`config.mk`:
```
export PLATFORM = asap7
export DESIGN_NAME = tns_decoder_03
export DESIGN_NICKNAME = d
export VERILOG_FILES = /design/src/rtl/tns_decoder_03.sv
export SDC_FILE = /design/constraint.sdc
export NUM_CORES = 1
export LEC_CHECK = 0
export BUFFER_PORTS_ARGS = -buffer_cell BUFx2_ASAP7_75t_R
export CAP_MARGIN = 5
export CORE_ASPECT_RATIO = 0.75
export CORE_UTILIZATION = 30
export CORNER = BC
export DETAILED_ROUTE_END_ITERATION = 12
export HOLD_SLACK_MARGIN = 10.0
export SETUP_SLACK_MARGIN = 40.0
export SLEW_MARGIN = 0
export SYNTH_ARGS = -nofsm -noshare
export SYNTH_HDL_FRONTEND = slang
export SYNTH_SLANG_ARGS = --single-unit
```
`constraint.sdc`:
```
# times in ps, capacitances in fF
create_clock -name clock -period 190 [get_ports clock]
set_input_delay 19 -clock clock [delete_from_list [all_inputs] [get_ports clock]]
set_output_delay 19 -clock clock [all_outputs]
set_load 1 [all_outputs]
```
`src/rtl/tns_decoder_03.sv`:
```
// Receive-side TNS decoder: turns 3-bit crosstalk-avoidance codewords back into
// DATA_W-bit groups, flags range/history errors and packs GROUPS groups per word.
module tns_decoder_03 #(
    parameter int DATA_W = 2,
    parameter int W_A    = 2,
    parameter int W_B    = 1,
    parameter int W_C    = 1,
    parameter int GROUPS = 4
) (
    input  logic                       clock,
    input  logic                       reset,
    input  logic [2:0]                 code_in,
    input  logic                       code_valid,
    input  logic                       sof,
    input  logic                       clr_err,
    output logic [DATA_W-1:0]          group_out,
    output logic                       group_valid,
    output logic [GROUPS*DATA_W-1:0]   word_out,
    output logic                       word_valid,
    output logic                       err_range,
    output logic                       err_seq,
    output logic                       err_sticky
);

    localparam int SUM_W  = $clog2(W_A + W_B + 2);
    localparam int CNT_W  = $clog2(GROUPS);
    localparam int WORD_W = GROUPS * DATA_W;

    typedef enum logic {
        IDLE    = 1'b0,
        COLLECT = 1'b1
    } state_t;

    function automatic logic [SUM_W-1:0] decode_sum(input logic [2:0] c);
        int s;
        s = (c[2] ? W_A : 0) + (c[1] ? W_B : 0) + (c[0] ? 1 : 0);
        return SUM_W'(s);
    endfunction

    function automatic logic range_err(input logic [SUM_W-1:0] s);
        return int'(s) > ((1 << DATA_W) - 1);
    endfunction

    // Inside this band the encoder repeats its previous c2, so a flip is illegal.
    function automatic logic in_band(input logic [SUM_W-1:0] s);
        return (int'(s) >= W_A) && (int'(s) < (W_A + W_C));
    endfunction

    state_t              state_q, state_d;
    logic [CNT_W-1:0]    cnt_q, cnt_d;
    logic [WORD_W-1:0]   slots_q, slots_d;
    logic [WORD_W-1:0]   word_q, word_d;
    logic                wvld_q, wvld_d;
    logic [DATA_W-1:0]   group_q, group_d;
    logic                gvld_q, gvld_d;
    logic                erange_q, erange_d;
    logic                eseq_q, eseq_d;
    logic                sticky_q, sticky_d;
    logic                prev_c2_q, prev_c2_d;
    logic                first_q, first_d;

    logic [SUM_W-1:0]    sum;
    logic [DATA_W-1:0]   grp;
    logic                e_rng;
    logic                e_seq;

    always_comb begin
        sum   = decode_sum(code_in);
        grp   = DATA_W'(sum);
        e_rng = range_err(sum);
        e_seq = in_band(sum) && !first_q && (code_in[2] != prev_c2_q);
    end

    always_comb begin
        state_d   = state_q;
        cnt_d     = cnt_q;
        slots_d   = slots_q;
        word_d    = word_q;
        wvld_d    = 1'b0;
        group_d   = group_q;
        gvld_d    = 1'b0;
        erange_d  = 1'b0;
        eseq_d    = 1'b0;
        prev_c2_d = prev_c2_q;
        first_d   = first_q;
        // A same-cycle error overrides the clear.
        sticky_d  = clr_err ? 1'b0 : sticky_q;

        if (code_valid) begin
            group_d   = grp;
            gvld_d    = 1'b1;
            erange_d  = e_rng;
            eseq_d    = e_seq;
            prev_c2_d = code_in[2];
            first_d   = 1'b0;
            sticky_d  = sticky_d | e_rng | e_seq;

            if (sof) begin
                slots_d[DATA_W-1:0] = grp;
                cnt_d               = CNT_W'(1);
                state_d             = COLLECT;
            end else if (state_q == COLLECT) begin
                slots_d[int'(cnt_q)*DATA_W +: DATA_W] = grp;
                if (cnt_q == CNT_W'(GROUPS - 1)) begin
                    word_d = slots_d;
                    wvld_d = 1'b1;
                    cnt_d  = '0;
                end else begin
                    cnt_d = cnt_q + CNT_W'(1);
                end
            end
        end
    end

    always_ff @(posedge clock or posedge reset) begin
        if (reset) begin
            state_q   <= IDLE;
            cnt_q     <= '0;
            slots_q   <= '0;
            word_q    <= '0;
            wvld_q    <= 1'b0;
            group_q   <= '0;
            gvld_q    <= 1'b0;
            erange_q  <= 1'b0;
            eseq_q    <= 1'b0;
            sticky_q  <= 1'b0;
            prev_c2_q <= 1'b0;
            first_q   <= 1'b1;
        end else begin
            state_q   <= state_d;
            cnt_q     <= cnt_d;
            slots_q   <= slots_d;
            word_q    <= word_d;
            wvld_q    <= wvld_d;
            group_q   <= group_d;
            gvld_q    <= gvld_d;
            erange_q  <= erange_d;
            eseq_q    <= eseq_d;
            sticky_q  <= sticky_d;
            prev_c2_q <= prev_c2_d;
            first_q   <= first_d;
        end
    end

    assign group_out   = group_q;
    assign group_valid = gvld_q;
    assign word_out    = word_q;
    assign word_valid  = wvld_q;
    assign err_range   = erange_q;
    assign err_seq     = eseq_q;
    assign err_sticky  = sticky_q;

endmodule

```
# Yosys cells after proc, flatten, opt, wreduce, memory -nomap -nowiden
# Index checks and enable logic that the tools add are counted.
dict set report totals {
  inputBits 8
  reg_bits 28
}
dict set report op_classes {
  n_mux 18
  n_shift 2
  bitwise 3
  n_reduce_logical 9
  eq_ne 2
  addsub 4
  n_lt_le_gt_ge 3
}
# operator n
set op_table {}
lappend op_table {{negation 3 -> 33 bit} 1}
lappend op_table {{variable shift 2 x 33 -> 8 bit (first input constant)} 1}
lappend op_table {{indexed part select 2 x 33 -> 8 bit} 1}
lappend op_table {{2-to-1 mux 2 bit} 6}
lappend op_table {{2-to-1 mux 1 bit} 11}
lappend op_table {{bitwise mux 8 bit} 1}
lappend op_table {{AND reduction 2 bit} 2}
lappend op_table {{AND reduction 4 bit} 1}
lappend op_table {{adder 2 x 1 -> 3 bit} 1}
lappend op_table {{adder 3 x 1 -> 3 bit} 1}
lappend op_table {{>= comparator 3 x 2 -> 1 bit (second input constant)} 1}
lappend op_table {{> comparator 3 x 2 -> 1 bit (second input constant)} 1}
lappend op_table {{logical AND 1 bit} 3}
lappend op_table {{less-than comparator 3 x 2 -> 1 bit (second input constant)} 1}
lappend op_table {{AND reduction 3 bit} 1}
lappend op_table {{adder 2 x 1 -> 2 bit (second input constant)} 1}
lappend op_table {{== test 2 bit (second input constant)} 1}
lappend op_table {{bitwise OR 1 bit} 2}
lappend op_table {{nonzero test 2 bit} 1}
lappend op_table {{zero test 1 bit} 1}
lappend op_table {{inequality test 1 bit} 1}
lappend op_table {{inverter 1 bit} 1}

# Longest topological paths before layout
# Gate-level depths: netlist of the first run.
dict set report depth {
  ltp_word 9
  depth_mapped 7
}

# Least setup slack after synthesis of the first run
# No wires, ideal clock.
dict set report synth_path {
  kind {reg-to-reg}
  startpoint {reg cnt_q[0]}
  endpoint {reg word_q[2], in the netlist word_out[2]}
  slack_ps 24.2
  required_ps 175.4
  stages_incl_launch_ff 8
  arrival_time_ps 151.2
  setup_time_ps 14.6
  n_path_buf 1
  period_less_slack_ps 165.8
  cell_sequence {DFFASRHQNx1 -> NOR2x2 -> AND3x4 -> NAND2x2 -> INVx6 -> BUFx12f -> NAND2x1 -> OA21x2}
}
dict set report synth_via {
  elab_chain_len 3
  elab_cells_between_ends 6
}
# element line_no
set synth_lines {}
lappend synth_lines {{start, declared} 50} ;# logic [CNT_W-1:0] cnt_q, cnt_d;
lappend synth_lines {{start signal, assigned} 131} ;# cnt_q <= cnt_d;
lappend synth_lines {{negation 3 -> 33 bit} 103} ;# slots_d[int'(cnt_q)*DATA_W +: DATA_W] = grp;
lappend synth_lines {{indexed part select 2 x 33 -> 8 bit or variable shift 2 x 33 -> 8 bit (tied branches)} 103}
lappend synth_lines {{bitwise mux 8 bit} 103}
lappend synth_lines {{end signal, assigned} 133} ;# word_q <= word_d;
lappend synth_lines {{end, declared} 52} ;# logic [WORD_W-1:0] word_q, word_d;
# Several ways; a longest one is shown, not always the timed one.
# A chain may end at the register's enable or synchronous reset.

# Worst setup path after layout of the first run
# Ends and elaborated chain as after synthesis.

==> impl_results.md, run 1 <==
* Setup Crit Path Kind: reg -> reg
* Detail Route M3 WL at 120 um
* Max-slew headroom at 76.0%
* Largest stage delay, worst path at 48 ps
* DP Wirelength at 212 um
* Maximum number of pins on one net before global-route repair at 16
* Input/output buffers at 22
* Global placement routability congestion at 0.497
* Crit share post-route at 83.9%
* Via-per-instance ratio at 4.96
* Worst supply voltage drop on vdd at 0.00546 V
* Final setup fails at 0
* Post-route minimum period at 159 ps
* Cell Rows at 24
* Clock tree from TritonCTS: done
* Initial DRC count at 14
* Post-Syn Area per Cell at 0.150 um^2
* Worst path bufs/invs at 2
* M4 routed WL at 28 um
* Worst Path Max Fanout at 8
* Highest-count cells in the layout ignoring fill and taps: 34 x BUFx2_ASAP7_75t_R, 28 x INVx1_ASAP7_75t_R, 26 x DFFASRHQNx1_ASAP7_75t_R, 26 x TIEHIx1_ASAP7_75t_R, 14 x OA21x2_ASAP7_75t_R
* Top post-synthesis cells by area: DFFASRHQNx1_ASAP7_75t_R 56%, OA21x2_ASAP7_75t_R 8.1%, INVx1_ASAP7_75t_R 7.2%
* Deepest level of the CTS H-tree at 1
* Number of global-route vias before repair at 1120
* Synth top area share at 56.2%
* Number of flip-flops and latches in the synthesized netlist at 26
* Die outline area at 93.4 um^2
* RSZ-0062 raised after global routing: true
* Chain of cells forming the critical path: BUFx3 > NOR2x2 > AND3x4 > NAND2x2 > INVx6 > NAND2x1 > OA21x2
* Post-synthesis async set-or-reset flop share at 100%
* # Max-Cap Violations at 0
* Startpoint class of the critical path: flip-flop
* Die outline height at 8.62 um
* Number of library cell types mapped by synthesis at 23
* GR Layer Usage M2 at 10.9%
* Area leader, netlist: DFFASRHQNx1_ASAP7_75t_R
* GR peak layer: M2
* Reported leakage power at 11.0 nW
* Area of the multi-input gates at 5.88 um^2
* First-pass GRT wire length at 501 um
* Top achievable clock speed at 6270 MHz
* WL/cell at 1.25 um
* Worst-path clk slew at 33 ps
* Cells after Synth at 117
* Fill cell instance count of the final layout at 303
* Fin area at 23.2 um^2
* Nature of the critical path endpoint: flip-flop
* Clock Tree Buf Depth at 2
* Area after detailed placement at 21.3 um^2
* Final Hold Viols at 0
* Max stage delay cell, worst path: DFFASRHQNx1_ASAP7_75t_R
* Effective utilization at floorplan at 30.8%
* Global routing usage summed across all routing layers at 4.22%
* Count of nets after finishing at 192
* Post-synthesis to final-layout area growth at 32.0%
* DRC viols at 0
* Number of sinks driven by the clock tree at 26
* Clock root buffer: BUFx2_ASAP7_75t_R
* Proportion of layout cells with a drive suffix above 1 at 39.3%
* Share of the core filled with cells at 40.6%
* M2 WL at 132 um
* Number of pins with negative max-slew slack in the final report at 0
* M4 usage in global routing at 2.41%
* Slew at the pin closest to its max-slew limit at 76.9 ps
* Synthesized area at 17.5 um^2
* Cell area power density at 25100 nW/um^2
* Final Routed Wirelength at 288 um
* Total number of vias at 1145
* Area of all sequential standard cells at 9.86 um^2
* Remaining number of nets flagged by the antenna check after routing at 0
* Crit path required time at 216 ps
* Top-level port count at 23
* Dominant register cell in the synthesized netlist: DFFASRHQNx1_ASAP7_75t_R
* Die width at 10.8 um
* Latest clock arrival within the worst-skew pair at 38 ps
* M3 track utilization from global routing at 6.80%
* Warnings, synthesis at 1
* Classification of the worst-slack hold path: in -> reg
* Kind of cell with the highest combined delay on the critical path: simple AND/OR/NAND/NOR gates
* Gr ovfl total at 0
* Number of antenna repair diodes at 0
* Run status: finished, final reports clean
* Proportion of synthesized chip area in sequential cells at 56.2%
* Arrival time reported for the critical path endpoint at 186 ps
* Setup tns final at 0 ps
* Fin Clk Skew at 3.71 ps
* Most common cell after layout, fill and taps aside: BUFx2_ASAP7_75t_R
* Placeable core region at 57.0 um^2
* CTS Buf Count at 3
* Drt first pass iters at 2
## registers in the layout, indices dropped and copies added (netlist names)
register	count
word_out	8
slots_q	6
cnt_q	2
group_out	2
err_range	1
err_seq	1
err_sticky	1
first_q	1
group_valid	1
prev_c2_q	1
state_q	1
word_valid	1
## worst paths after layout
path                                           start                      end  slack, ps  cells past startpoint
worst min-delay path                         clr_err     err_sticky$_DFF_PP0_         13                      4
worst max-delay path            cnt_q[0]$_DFFE_PP0P_  word_out[2]$_DFFE_PP0P_         31                      7
worst min register to register   first_q$_DFFE_PP1P_      first_q$_DFFE_PP1P_         38                      1
max in group asynchronous                      reset     cnt_q[1]$_DFFE_PP0P_        118                      5
worst max register to register  cnt_q[0]$_DFFE_PP0P_  word_out[2]$_DFFE_PP0P_         31                      7
min in group asynchronous                      reset  word_out[2]$_DFFE_PP0P_         15                      4
## where the power goes
part | switching [mW] | internal, mW | total, mW
combinational | 0.0879 | 0.107 | 0.195
sequential | 0.0344 | 0.263 | 0.297
clock | 0.0647 | 0.0249 | 0.0896
## cells in the mapped netlist (2+ instances only)
master / n
AOI21x1_ASAP7_75t_R: 5
INVx1_ASAP7_75t_R: 29
DFFASRHQNx1_ASAP7_75t_R: 26
OA211x2_ASAP7_75t_R: 2
AND3x1_ASAP7_75t_R: 4
OA21x2_ASAP7_75t_R: 14
NAND2x1_ASAP7_75t_R: 14
AND2x2_ASAP7_75t_R: 3
XNOR2x2_ASAP7_75t_R: 2
AO21x1_ASAP7_75t_R: 3
BUFx2_ASAP7_75t_R: 2
NOR2x1_ASAP7_75t_R: 2
## per-stage QoR
stage | hold WS (ps) | power, mW | setup WS (ps) | instances
3_5_place_dp | 36.5 | 0.483 | 29.7 | 210
6_report | 12.6 | 0.582 | 30.6 | 231
3_3_place_gp | 36.7 | 0.484 | 29.7 | 210
4_1_cts | 11.1 | 0.585 | 32.4 | 230
5_1_grt | 10.6 | 0.604 | 25.2 | 231
2_1_floorplan | 9.03 | 0.429 | 26.3 | 142
## metal layers
metal  share of wire (%)  up-vias
M7                     0        -
M4                   9.7       12
M2                    46      625
M3                    42       49
M6                     0        0
M1                     -      459
M5                   2.4        0
## final cells by class
| class | instances | share of cell area, % |
|---|---|---|
| multi-input combinational | 56 | 25.4 |
| clock inverter | 1 | 0.315 |
| timing repair buffer | 40 | 13.4 |
| inverter | 30 | 6.05 |
| clock buffer | 3 | 0.945 |
| sequential | 26 | 42.6 |
| tie | 26 | 4.91 |
| tap | 48 | 6.05 |
| timing repair inverter | 1 | 0.378 |
## tightest hold or removal path: cells and delay by family
family        cells  cell delay, ps
buf+inv           2              21
simple gates      2              25
## timing repair
action                                  4_1_cts  5_1_grt
resized for setup                             2        3
endpoints found under the setup margin       12       14
endpoints found under the hold margin        20        0
hold buffers                                  9        0
cloned                                        1        0
pin swaps                                     5        2
setup buffers                                 6        1
## cell families (layout without fill, tap and decap cells)
kind of cell	Yosys count	count (layout)	share of synthesized area (%)
and+or+nand+nor	29	29	16.0
DFF	26	26	56.2
AOI/OAI and AO/OA	25	25	15.0
other	1	26	0.249
xor gates and xnor gates	2	2	1.83
buffers and inverters	34	75	10.7
No activity file was read; power rests on OpenSTA's default activity.
==> run 2, diff against run 1 <==
==> constraint.sdc (replaced) <==
# times in ps, capacitances in fF
create_clock -name clock -period 170 [get_ports clock]
set_input_delay 17 -clock clock [delete_from_list [all_inputs] [get_ports clock]]
set_output_delay 17 -clock clock [all_outputs]
set_load 1 [all_outputs]
==> run 2 against run 1 <==
  * Worst hold slack improved by 1.1 ps
  * Global-route usage rose by 0.10 points
  * Combinational power rose by 31%
  * Design area rose by 4.8%
  * Critical endpoint is now word_out[4]$_DFFE_PP0P_
==> impl_results.md, run 2 (same netlist as run 1, synthesis figures left out) <==
* Switching power at 0.220 mW
* Run status: finished, final reports clean
* Final cell count without fillers at 241
* Crit share post-route at 93.7%
* Classification of the worst-slack hold path: in -> reg
* DRC viols at 0
* Number of global-route vias before repair at 1121
* Highest-count cells in the layout ignoring fill and taps: 34 x BUFx2_ASAP7_75t_R, 29 x INVx1_ASAP7_75t_R, 26 x DFFASRHQNx1_ASAP7_75t_R, 26 x TIEHIx1_ASAP7_75t_R, 17 x BUFx3_ASAP7_75t_R
* Effective utilization at floorplan at 30.8%
* CTS Buf Count at 3
* Clock network power share at 14.5%
* Count of nets after finishing at 202
* Total number of vias at 1201
* Most common cell after layout, fill and taps aside: BUFx2_ASAP7_75t_R
* Drt first pass iters at 2
* Area of the multi-input gates at 6.05 um^2
* M3 track utilization from global routing at 7.60%
* Placeable core region at 57.0 um^2
* Maximum number of pins on one net before global-route repair at 16
* M2 WL at 125 um
* Deepest level of the CTS H-tree at 1
* Final Hold Viols at 0
* # Max-Cap Violations at 0
* Area of all sequential standard cells at 9.86 um^2
* Via-per-instance ratio at 4.98
* Clock tree from TritonCTS: done
* Cell Rows at 24
* Initial DRC count at 13
* Number of sinks driven by the clock tree at 26
* First-pass GRT wire length at 509 um
* Startpoint class of the critical path: flip-flop
* Number of pins with negative max-slew slack in the final report at 0
* Fin Clk Skew at 3.30 ps
* Final setup fails at 0
* Final Routed Wirelength at 303 um
* RSZ-0062 raised after global routing: true
* Die outline height at 8.62 um
* Nature of the critical path endpoint: flip-flop
* Reported leakage power at 12.2 nW
* Worst Path Max Fanout at 8
* Placed cell count at 211
* DP Wirelength at 215 um
* Fraction of power consumed by combinational cells at 37.1%
* Post-synthesis to final-layout area growth at 38.4%
* Latest clock arrival within the worst-skew pair at 38 ps
* Arrival time reported for the critical path endpoint at 185 ps
* Fill cell instance count of the final layout at 325
* Post-route minimum period at 159 ps
* M4 usage in global routing at 2.37%
* Input/output buffers at 22
* Global placement routability congestion at 0.498
* Cell internal power dissipation at 0.470 mW
* Top achievable clock speed at 6280 MHz
* Die outline area at 93.4 um^2
* Setup tns final at 0 ps
* M4 routed WL at 33 um
* Clock root buffer: BUFx2_ASAP7_75t_R
* Max-slew headroom at 75.0%
* Number of antenna repair diodes at 0
* Gr ovfl total at 0
* Setup Crit Path Kind: reg -> reg
* Proportion of layout cells with a drive suffix above 1 at 43.5%
* GR peak layer: M2
* WL/cell at 1.26 um
* Worst supply voltage drop on vdd at 0.00660 V
* Crit path required time at 196 ps
* Remaining number of nets flagged by the antenna check after routing at 0
* Clock Tree Buf Depth at 2
* Detail Route M3 WL at 136 um
* Slew at the pin closest to its max-slew limit at 79.9 ps
* Top-level port count at 23
* Die width at 10.8 um
* Switching power as a share of total power at 31.9%
* Global routing usage summed across all routing layers at 4.33%
* Cell area power density at 28400 nW/um^2
* GR Layer Usage M2 at 10.6%
* Worst-path clk slew at 33 ps
* Max FFs per register at 8
* Share of total power in sequential cells at 48.5%
## run 2: final timing paths
| check | startpoint | end | slack (ps) | cells past startpoint |
|---|---|---|---|---|
| max in group asynchronous | reset | prev_c2_q$_DFFE_PP0P_ | 104 | 5 |
| max reg2reg | cnt_q[0]$_DFFE_PP0P_ | word_out[4]$_DFFE_PP0P_ | 11 | 7 |
| min reg2reg | first_q$_DFFE_PP1P_ | first_q$_DFFE_PP1P_ | 37 | 1 |
| max | cnt_q[0]$_DFFE_PP0P_ | word_out[4]$_DFFE_PP0P_ | 11 | 7 |
| min in group asynchronous | reset | slots_q[3]$_DFFE_PP0P_ | 15 | 4 |
| min | code_in[1] | err_seq$_DFF_PP0_ | 14 | 4 |
## run 2: final cells by class
class                   instances  share of cell area (%)
inverters                      30                    5.71
multi-input cells              56                    24.9
tie cells                      26                    4.68
flip-flops and latches         26                    40.6
clock buffers                   3                   0.901
clock inverters                 1                   0.300
repair inverters                1                   0.480
repair buffers                 50                    16.6
well taps                      48                    5.77
## run 2: what timing repair did
| action | in CTS | in global routing |
|---|---|---|
| cloned | 1 | 0 |
| pin swaps | 3 | 2 |
| setup buffers | 9 | 4 |
| endpoints found under the hold margin | 20 | 0 |
| resized for setup | 1 | 9 |
| setup endpoints to repair | 17 | 21 |
| hold buffers | 12 | 0 |
## run 2: critical path, cell delays in order, from the launching register on
cell and delay [ps]:
DFFASRHQNx1_ASAP7_75t_R 47, BUFx3_ASAP7_75t_R 17, NOR2x2_ASAP7_75t_R 8, AND3x4_ASAP7_75t_R 20
NAND2x2_ASAP7_75t_R 15, INVx6_ASAP7_75t_R 12, NAND2x1_ASAP7_75t_R 9, OA21x2_ASAP7_75t_R 16
## run 2: routing by layer
| metal | part of all wire [%] | up-vias |
|---|---|---|
| M1 | - | 479 |
| M2 | 41 | 646 |
| M5 | 2.6 | 0 |
| M6 | 0 | 0 |
| M3 | 45 | 62 |
| M7 | 0 | - |
| M4 | 11 | 14 |
## run 2: power by group through the flow
stage,registers [mW],clock network (mW),logic (mW)
after CTS,0.331,0.103,0.236
after floorplan,0.334,0,0.145
final,0.334,0.0997,0.256
after detailed placement,0.342,0,0.201
after global routing,0.338,0.109,0.270
after global placement,0.341,0,0.200
## run 2: through the flow
stage / instance area (um^2) / hold slack [ps] / power, mW / setup slack [ps] / utilization, %
floorplan: 18.6 / 7.03 / 0.479 / 6.32 / -
finish: 24.3 / 13.8 / 0.690 / 10.7 / 42.6
global route: 24.3 / 11.9 / 0.717 / 7.73 / 42.6
detailed placement: 21.5 / 27.1 / 0.542 / 10.3 / 37.6
CTS: 23.6 / 12.9 / 0.670 / 11.6 / 41.3
global placement: 21.5 / 27.5 / 0.541 / 11.8 / 37.6
==> run 3, diff against run 2 <==
--- a/config.mk
+++ b/config.mk
@@ -12,6 +12,7 @@
 export CORNER = BC
 export DETAILED_ROUTE_END_ITERATION = 12
 export HOLD_SLACK_MARGIN = 10.0
+export MAX_ROUTING_LAYER = M5
 export SETUP_SLACK_MARGIN = 40.0
 export SLEW_MARGIN = 0
 export SYNTH_ARGS = -nofsm -noshare
==> run 3 against run 2 <==
  * Register-to-register slack is essentially flat
  * Non-clock buffer count shrank 2
  * Worst hold slack worse by 1.7 ps
  * Die area unchanged
  * Clock power about the same
  * Routed wire length stayed put
  * Largest power group unchanged
  * Highest routed layer unchanged
==> impl_results.md, run 3 (same netlist as run 1, synthesis figures left out) <==
* Most common cell after layout, fill and taps aside: BUFx2_ASAP7_75t_R
* Die outline area at 93.4 um^2
* Max-slew headroom at 75.4%
* Top-level port count at 23
* Count of nets after finishing at 200
* Clock tree from TritonCTS: done
* Via-per-instance ratio at 4.97
* Slew at the pin closest to its max-slew limit at 78.8 ps
* Post-synthesis to final-layout area growth at 37.8%
* Area after detailed placement at 21.5 um^2
* Nature of the critical path endpoint: flip-flop
* Top achievable clock speed at 6300 MHz
* RSZ-0062 raised after global routing: true
* Arrival time reported for the critical path endpoint at 185 ps
* Number of pins with negative max-slew slack in the final report at 0
* Final setup fails at 0
* Placed cell count at 211
* Crit share post-route at 93.4%
* CTS Buf Count at 3
* Crit path required time at 197 ps
* Overall Power at 0.675 mW
* Startpoint class of the critical path: flip-flop
* Final Hold Viols at 0
* Clock Tree Buf Depth at 2
* Worst Path Max Fanout at 8
* Initial DRC count at 23
* Highest-count cells in the layout ignoring fill and taps: 34 x BUFx2_ASAP7_75t_R, 28 x INVx1_ASAP7_75t_R, 26 x DFFASRHQNx1_ASAP7_75t_R, 26 x TIEHIx1_ASAP7_75t_R
* Cell Rows at 24
* Die width at 10.8 um
* Placeable core region at 57.0 um^2
* Clock root buffer: BUFx2_ASAP7_75t_R
* Cell area power density at 27900 nW/um^2
* Max FFs per register at 8
* Deepest level of the CTS H-tree at 1
* Input/output buffers at 22
* Classification of the worst-slack hold path: in -> reg
* Maximum number of pins on one net before global-route repair at 16
* Worst-path clk slew at 35 ps
* Setup Crit Path Kind: reg -> reg
* Share of the core filled with cells at 42.4%
* Post-route minimum period at 159 ps
* Number of antenna repair diodes at 0
* Fin area at 24.2 um^2
* WL/cell at 1.27 um
* Latest clock arrival within the worst-skew pair at 37 ps
* Worst supply voltage drop on vdd at 0.00688 V
* Effective utilization at floorplan at 30.8%
* Global routing usage summed across all routing layers at 5.46%
* Remaining number of nets flagged by the antenna check after routing at 0
* Drt first pass iters at 3
* Reported leakage power at 12.3 nW
* Final Routed Wirelength at 303 um
* # Max-Cap Violations at 0
* Final cell count without fillers at 239
* First-pass GRT wire length at 494 um
* Total number of vias at 1189
* Proportion of layout cells with a drive suffix above 1 at 42.9%
* DRC viols at 0
* Setup tns final at 0 ps
* DP Wirelength at 210 um
* Die outline height at 8.62 um
* Run status: finished, final reports clean
* Gr ovfl total at 0
* Number of sinks driven by the clock tree at 26
* Number of global-route vias before repair at 1150
* Fill cell instance count of the final layout at 296
* Fin Clk Skew at 3.05 ps
* Global placement routability congestion at 0.509
run 3: changes by cell type in the layout (fill, tap and decap cells not counted), sizes merged:
cell  change
BUF       -2
run 3: metal layers:
| metal | GRT usage [%] | up-vias | routed length [um] |
|---|---|---|---|
| M7 | - | - | 0 |
| M6 | - | 0 | 0 |
| M5 | 0.713 | 0 | 6 |
| M4 | 2.14 | 12 | 26 |
| M3 | 7.73 | 50 | 141 |
| M2 | 10.1 | 652 | 128 |
| M1 | - | 475 | - |
run 3: what timing repair did:
action                     CTS  global route
setup endpoints to repair   17            20
pin swaps                    3             4
resized for setup            2            11
hold buffers                12             0
cloned                       1             0
setup buffers                9             2
hold endpoints to repair    19             0
run 3: layout make-up:
type	count	area [um^2]	area share, %
clock buffers	3	0.219	0.905
clock inverters	1	0.0729	0.302
inverters	30	1.40	5.79
multi-input cells	56	6.05	25.0
flip-flops and latches	26	9.86	40.8
well taps	48	1.40	5.79
tie cells	26	1.14	4.70
repair buffers	48	3.92	16.2
repair inverters	1	0.117	0.483
run 3: through the flow:
step                worst slack (ps)  hold WS (ps)
global placement                11.7          27.5
floorplan                       6.32          7.03
CTS                             11.3          12.7
global route                    7.31          11.5
finish                          11.3          12.1
detailed placement              10.4          27.2
run 3: final timing paths:
path,from,endpoint,slack (ps),cells after the start
min in group asynchronous,reset,slots_q[2]$_DFFE_PP0P_,13,4
worst min-delay path,code_in[1],err_seq$_DFF_PP0_,12,4
worst max register to register,cnt_q[0]$_DFFE_PP0P_,word_out[4]$_DFFE_PP0P_,11,7
max in group asynchronous,reset,group_valid$_DFF_PP0_,104,5
worst max-delay path,cnt_q[0]$_DFFE_PP0P_,word_out[4]$_DFFE_PP0P_,11,7
worst min register to register,first_q$_DFFE_PP1P_,first_q$_DFFE_PP1P_,37,1
run 3: power by group:
group	switching [mW]	internal, mW	leakage, nW
registers	0.0383	0.294	3.11
logic	0.105	0.137	9.05
clock network	0.0728	0.0278	0.179
total	0.216	0.458	12.3
run 3: worst max-delay path, stage by stage (launching register included):
cell and delay (ps):
DFFASRHQNx1_ASAP7_75t_R 48, BUFx3_ASAP7_75t_R 18, NOR2x2_ASAP7_75t_R 8, AND3x4_ASAP7_75t_R 20
NAND2x2_ASAP7_75t_R 14, INVx6_ASAP7_75t_R 11, NAND2x1_ASAP7_75t_R 10, OA21x2_ASAP7_75t_R 16
